===== src/rtl/regfile_wr_demux.sv =====
// regfile_wr_demux: buffered write side of the register file.
// Optional bypass lookup enabled by REGFILE_WR_BYPASS_EN.
module regfile_wr_demux #(
  parameter  int DATA_W   = 64,
  parameter  int ADDR_W   = 5,
  parameter  int DEPTH    = 2,
  parameter  int ZERO_REG = 31,
  localparam int NREG     = 2**ADDR_W,
  localparam int PTR_W    = $clog2(DEPTH),
  localparam int CNT_W    = PTR_W + 1
) (
  input  logic              clk,
  input  logic              reset_n,
  input  logic              in_valid,
  output logic              in_ready,
  input  logic [ADDR_W-1:0] in_addr,
  input  logic [DATA_W-1:0] in_data,
  input  logic              rf_busy,
  output logic [NREG-1:0]   wr_en,
  output logic [DATA_W-1:0] wr_data,
  output logic [CNT_W-1:0]  count,
  input  logic [ADDR_W-1:0] byp_addr,
  output logic              byp_hit,
  output logic [DATA_W-1:0] byp_data
);

  logic [ADDR_W-1:0] addr_q [DEPTH];
  logic [DATA_W-1:0] data_q [DEPTH];
  logic [PTR_W-1:0]  wptr_q, wptr_d;
  logic [PTR_W-1:0]  rptr_q, rptr_d;
  logic [CNT_W-1:0]  count_q, count_d;
  logic              push, pop;

  assign in_ready = (count_q != CNT_W'(DEPTH));
  assign push = in_valid & in_ready
              & (in_addr != ADDR_W'(ZERO_REG));
  assign pop  = (count_q != '0) & ~rf_busy;
  assign count = count_q;

  // Next pointers and occupancy from push/pop.
  always_comb begin
    wptr_d  = wptr_q;
    rptr_d  = rptr_q;
    count_d = count_q;
    if (push) wptr_d = wptr_q + PTR_W'(1);
    if (pop)  rptr_d = rptr_q + PTR_W'(1);
    unique case ({push, pop})
      2'b10:   count_d = count_q + CNT_W'(1);
      2'b01:   count_d = count_q - CNT_W'(1);
      default: count_d = count_q;
    endcase
  end

  // FIFO storage and pointer state.
  always_ff @(posedge clk or negedge reset_n) begin
    if (!reset_n) begin
      wptr_q  <= '0;
      rptr_q  <= '0;
      count_q <= '0;
      for (int i = 0; i < DEPTH; i++) begin
        addr_q[i] <= '0;
        data_q[i] <= '0;
      end
    end else begin
      wptr_q  <= wptr_d;
      rptr_q  <= rptr_d;
      count_q <= count_d;
      if (push) begin
        addr_q[wptr_q] <= in_addr;
        data_q[wptr_q] <= in_data;
      end
    end
  end

  // Issue the head entry as a one-hot write.
  always_comb begin
    wr_en   = '0;
    wr_data = '0;
    if (pop) begin
      wr_en[addr_q[rptr_q]] = 1'b1;
      wr_data               = data_q[rptr_q];
    end
  end

`ifdef REGFILE_WR_BYPASS_EN
  logic [PTR_W-1:0] byp_idx;

  // Scan oldest to youngest so the youngest match wins.
  always_comb begin
    byp_hit  = 1'b0;
    byp_data = '0;
    byp_idx  = '0;
    for (int i = 0; i < DEPTH; i++) begin
      byp_idx = rptr_q + PTR_W'(i);
      if ((CNT_W'(i) < count_q)
          && (addr_q[byp_idx] == byp_addr)
          && (byp_addr != ADDR_W'(ZERO_REG))) begin
        byp_hit  = 1'b1;
        byp_data = data_q[byp_idx];
      end
    end
  end
`else
  logic unused_byp;
  assign unused_byp = ^byp_addr;

  // Bypass disabled: outputs tied off.
  always_comb begin
    byp_hit  = 1'b0;
    byp_data = '0;
  end
`endif

endmodule


===== config.mk =====
export PLATFORM = asap7
export DESIGN_NAME = regfile_wr_demux
export DESIGN_NICKNAME = d
export VERILOG_FILES = /design/src/rtl/regfile_wr_demux.sv
export SDC_FILE = /design/constraint.sdc
export NUM_CORES = 1
export LEC_CHECK = 0
export ABC_AREA = 1
export BUFFER_PORTS_ARGS = -buffer_cell BUFx2_ASAP7_75t_R
export CORE_MARGIN = 1
export CORE_UTILIZATION = 45
export CORNER = WC
export DETAILED_ROUTE_END_ITERATION = 10
export HOLD_SLACK_MARGIN = 5.0
export PLACE_DENSITY = 0.75
export SETUP_SLACK_MARGIN = 2.0
export SYNTH_ARGS = -nofsm -noshare
export SYNTH_HDL_FRONTEND = slang
export SYNTH_SLANG_ARGS = --single-unit
export TNS_END_PERCENT = 30

===== constraint.sdc =====
# times in ps, capacitances in fF
create_clock -name clk -period 889 [get_ports clk]
set_clock_uncertainty 15 [all_clocks]
set_input_delay 177.8 -clock clk [delete_from_list [all_inputs] [get_ports clk]]
set_output_delay 177.8 -clock clk [all_outputs]
set_load 0.5 [all_outputs]

==> flow_metrics.py <==
metrics = {
    "timing": {
        "rsz0062_at_grt": "false",
        "finalCritPeriodShare_pct": 89.21,
        "slew_headroom_pct": 19.78,
        "hold_violations": 0,
        "max_freq_mhz": 1261,
        "fin_crit_ps": 793.1,
        "setup_viol": 0,
        "fin_tns_setup_ps": 0,
        "worst_pin_slew_ps": 256.7,
        "timing.hold.ws_ps": 64.84,
        "slew_viol_final": 0,
    },
    "synthesis": {
        "synth_top_area_share_pct": 44.00,
        "synth_most_common_cell": "NOR2x1",
        "synth-seq-cells": 142,
        "synthAdderAreaFrac_pct": 0,
        "synthTopCellsByArea": "DFFASRHQNx1 (44%), NOR2x1 (17%), AO21x2 (10%), AO21x1 (5.9%), BUFx2 (5.5%)",
        "synth_xor_area_share_pct": 0.6555,
        "yosys.area.top_type": "DFFASRHQNx1",
        "ys_seq_area_share_pct": 44.00,
        "ys_async_sr_fraction_pct": 100.0,
        "synth.distinct_cells": 23,
        "synthCells": 952,
        "yosys.area_share.simple_pct": 23.25,
        "synth_area_per_cell_sq_um": 0.1285,
        "ys.flop_type": "DFFASRHQNx1",
        "synth_compound_area_share_pct": 16.76,
        "netlist_area_sq_um": 122.3,
        "synth_comb_area_leader": "simple AND/OR/NAND/NOR gates",
        "synth_warnings": 1,
        "synth_common_cells": "NOR2x1 (237), INVx1 (145), DFFASRHQNx1 (142), AO21x2 (120), BUFx2 (93)",
    },
    "finish": {
        "final_nets": 1320,
        "antenna_cells": 0,
        "syn_to_final_growth_pct": 16.11,
        "stdcell_area_sq_um": 142.1,
        "fin_util_pct": 53.42,
        "nFillCells": 1431,
        "multi_input_area_sq_um": 49.75,
        "final_cells": 1374,
        "regArea_sq_um": 53.83,
        "drive_gt1_share_pct": 28.23,
    },
    "floorplanning": {
        "core_area_sq_um": 265.9,
        "floorplan.initialDensity_pct": 46.00,
        "pin_count": 242,
        "num_rows": 60,
        "die_x_um": 18.49,
        "die_h_um": 18.49,
        "die_area_sq_um": 341.8,
    },
    "clock_network": {
        "cts_root_buf": "BUFx4",
        "clkTransAtPathRegs_ps": 24,
        "cts.htree.levels": 4,
        "cts_sinks": 142,
        "cts_resized": 0,
        "numCtsBuffers": 17,
        "post-cts-setup-buffers": 0,
        "insertion_delay_ps": 123,
        "hold_buffers": 0,
        "cts_max_path_buffers": 2,
        "cts_tree": "done",
    },
    "routing": {
        "vias": 8095,
        "dr.pass1.iters": 2,
        "ant_nets": 0,
        "wl_per_cell_um": 1.623,
        "drt_iter0_drc": 199,
        "finalWirelength_um": 2230,
        "route.detailed.drc": 0,
        "vias_per_cell": 5.892,
    },
    "global_route": {
        "grt_usage_pct": 7.910,
        "grt_pass1_wl_um": 3566,
        "grt_max_degree": 87,
        "gr-total-overflow": 0,
        "grt_pass1_vias": 7583,
    },
    "worst_setup_path": {
        "worstSetupPathType": "flip-flop to output port",
        "required_ps": 696,
        "crit_path_end_kind": "output port",
        "critical_path.startpoint_type": "flip-flop",
        "critPathArrivalTime_ps": 600,
        "critical_path.max_fanout": 36,
    },
    "power_and_ir_drop": {
        "ir_drop_uv": 2931,
        "power_density_nw_per_um2": 6259,
        "leakage_nw": 1342,
    },
    "placed_design": {
        "portBuffers": 171,
        "placedCellCount": 1343,
        "place_congestion": 0.5354,
        "dp_hpwl_um": 1570,
        "postPlaceCellArea_sq_um": 136.8,
    },
    "outcome": {
        "status": "complete, no violations",
    },
    "flow_run": {
        "maxCapViolCount": 0,
    },
    "hold_path": {
        "hp-class": "input pin to asynchronous set/reset pin",
    },
}
[per-stage QoR]
step,setup slack (ps),power (mW)
2_1_floorplan,321.4,0.7135
3_3_place_gp,169.1,0.7481
3_5_place_dp,164.8,0.7531
4_1_cts,88.37,0.8954
5_1_grt,60.83,0.9285
6_report,95.92,0.8891
[path summary, 6_finish.rpt]
| kind | start | endpoint | slack (ps) | cells past startpoint |
|---|---|---|---|---|
| max in group asynchronous | reset_n | data_q[10]$_DFFE_PN0P_ | 600 | 2 |
| setup / recovery | rptr_q$_DFFE_PN0P_ | wr_data[52] | 96 | 6 |
| min in group clk | in_data[26] | data_q[90]$_DFFE_PN0P_ | 70 | 2 |
| hold reg to reg | addr_q[2]$_DFFE_PN0P_ | addr_q[2]$_DFFE_PN0P_ | 97 | 2 |
| setup reg to reg | count[0]$_DFFE_PN0P_ | data_q[16]$_DFFE_PN0P_ | 337 | 6 |
| hold / removal | reset_n | data_q[111]$_DFFE_PN0P_ | 65 | 1 |
[cells by family (layout without fill, tap and decap cells)]
group | count (synthesis) | count (layout)
AND/OR/NAND/NOR | 323 | 323
buffers and inverters | 268 | 365
AO/OA/AOI/OAI | 212 | 212
flip-flops | 142 | 142
XOR/XNOR | 5 | 5
other | 2 | 207
[placed cells by master, fill, tap and decap left out, types with 7 or more instances in the layout]
master       count
AO21x1          82
BUFx2          178
NOR2x1         237
BUFx6f           7
TIEHIx1        142
OR3x1           12
NAND2x1         70
BUFx10          19
TIELOx1         65
AO21x2         120
INVx1          145
DFFASRHQNx1    142
[report_power, final]
group	total (mW)	internal [mW]	switching, mW
clock network	0.140	0.0788	0.0615
logic	0.433	0.220	0.212
registers	0.315	0.255	0.0595
total	0.889	0.554	0.333
[routing by layer]
metal	vias up	routed length [um]	share of wire [%]	global-route usage (%)
M7	-	0	0	0
M6	0	0	0	0
M5	0	152	6.8	3.640
M4	169	219	9.8	2.646
M3	494	1065	48	15.68
M2	4238	792	36	17.04
M1	3194	-	-	-
[area by class of cell]
cell class / instances / area share (%)
repair buffers: 187 / 10.03
inverters: 147 / 4.557
clock inverters: 10 / 0.8108
well taps: 120 / 2.463
multi-input cells: 540 / 35.02
flip-flops and latches: 142 / 37.89
tie cells: 207 / 6.374
clock buffers: 21 / 2.853
[registers in the layout (all words and copies together) (netlist names)]
signal  flops
wptr_q      1
rptr_q      1
data_q    128
count       2
addr_q     10
[critical path, cell delays in order, from the launching register on]
cell	delay, ps
DFFASRHQNx1	157
BUFx2	151
NOR2x1	52
AO21x1	44
NAND2x1	18
INVx1	18
BUFx2	30
Note: power is estimated with default switching activity, not from simulation.
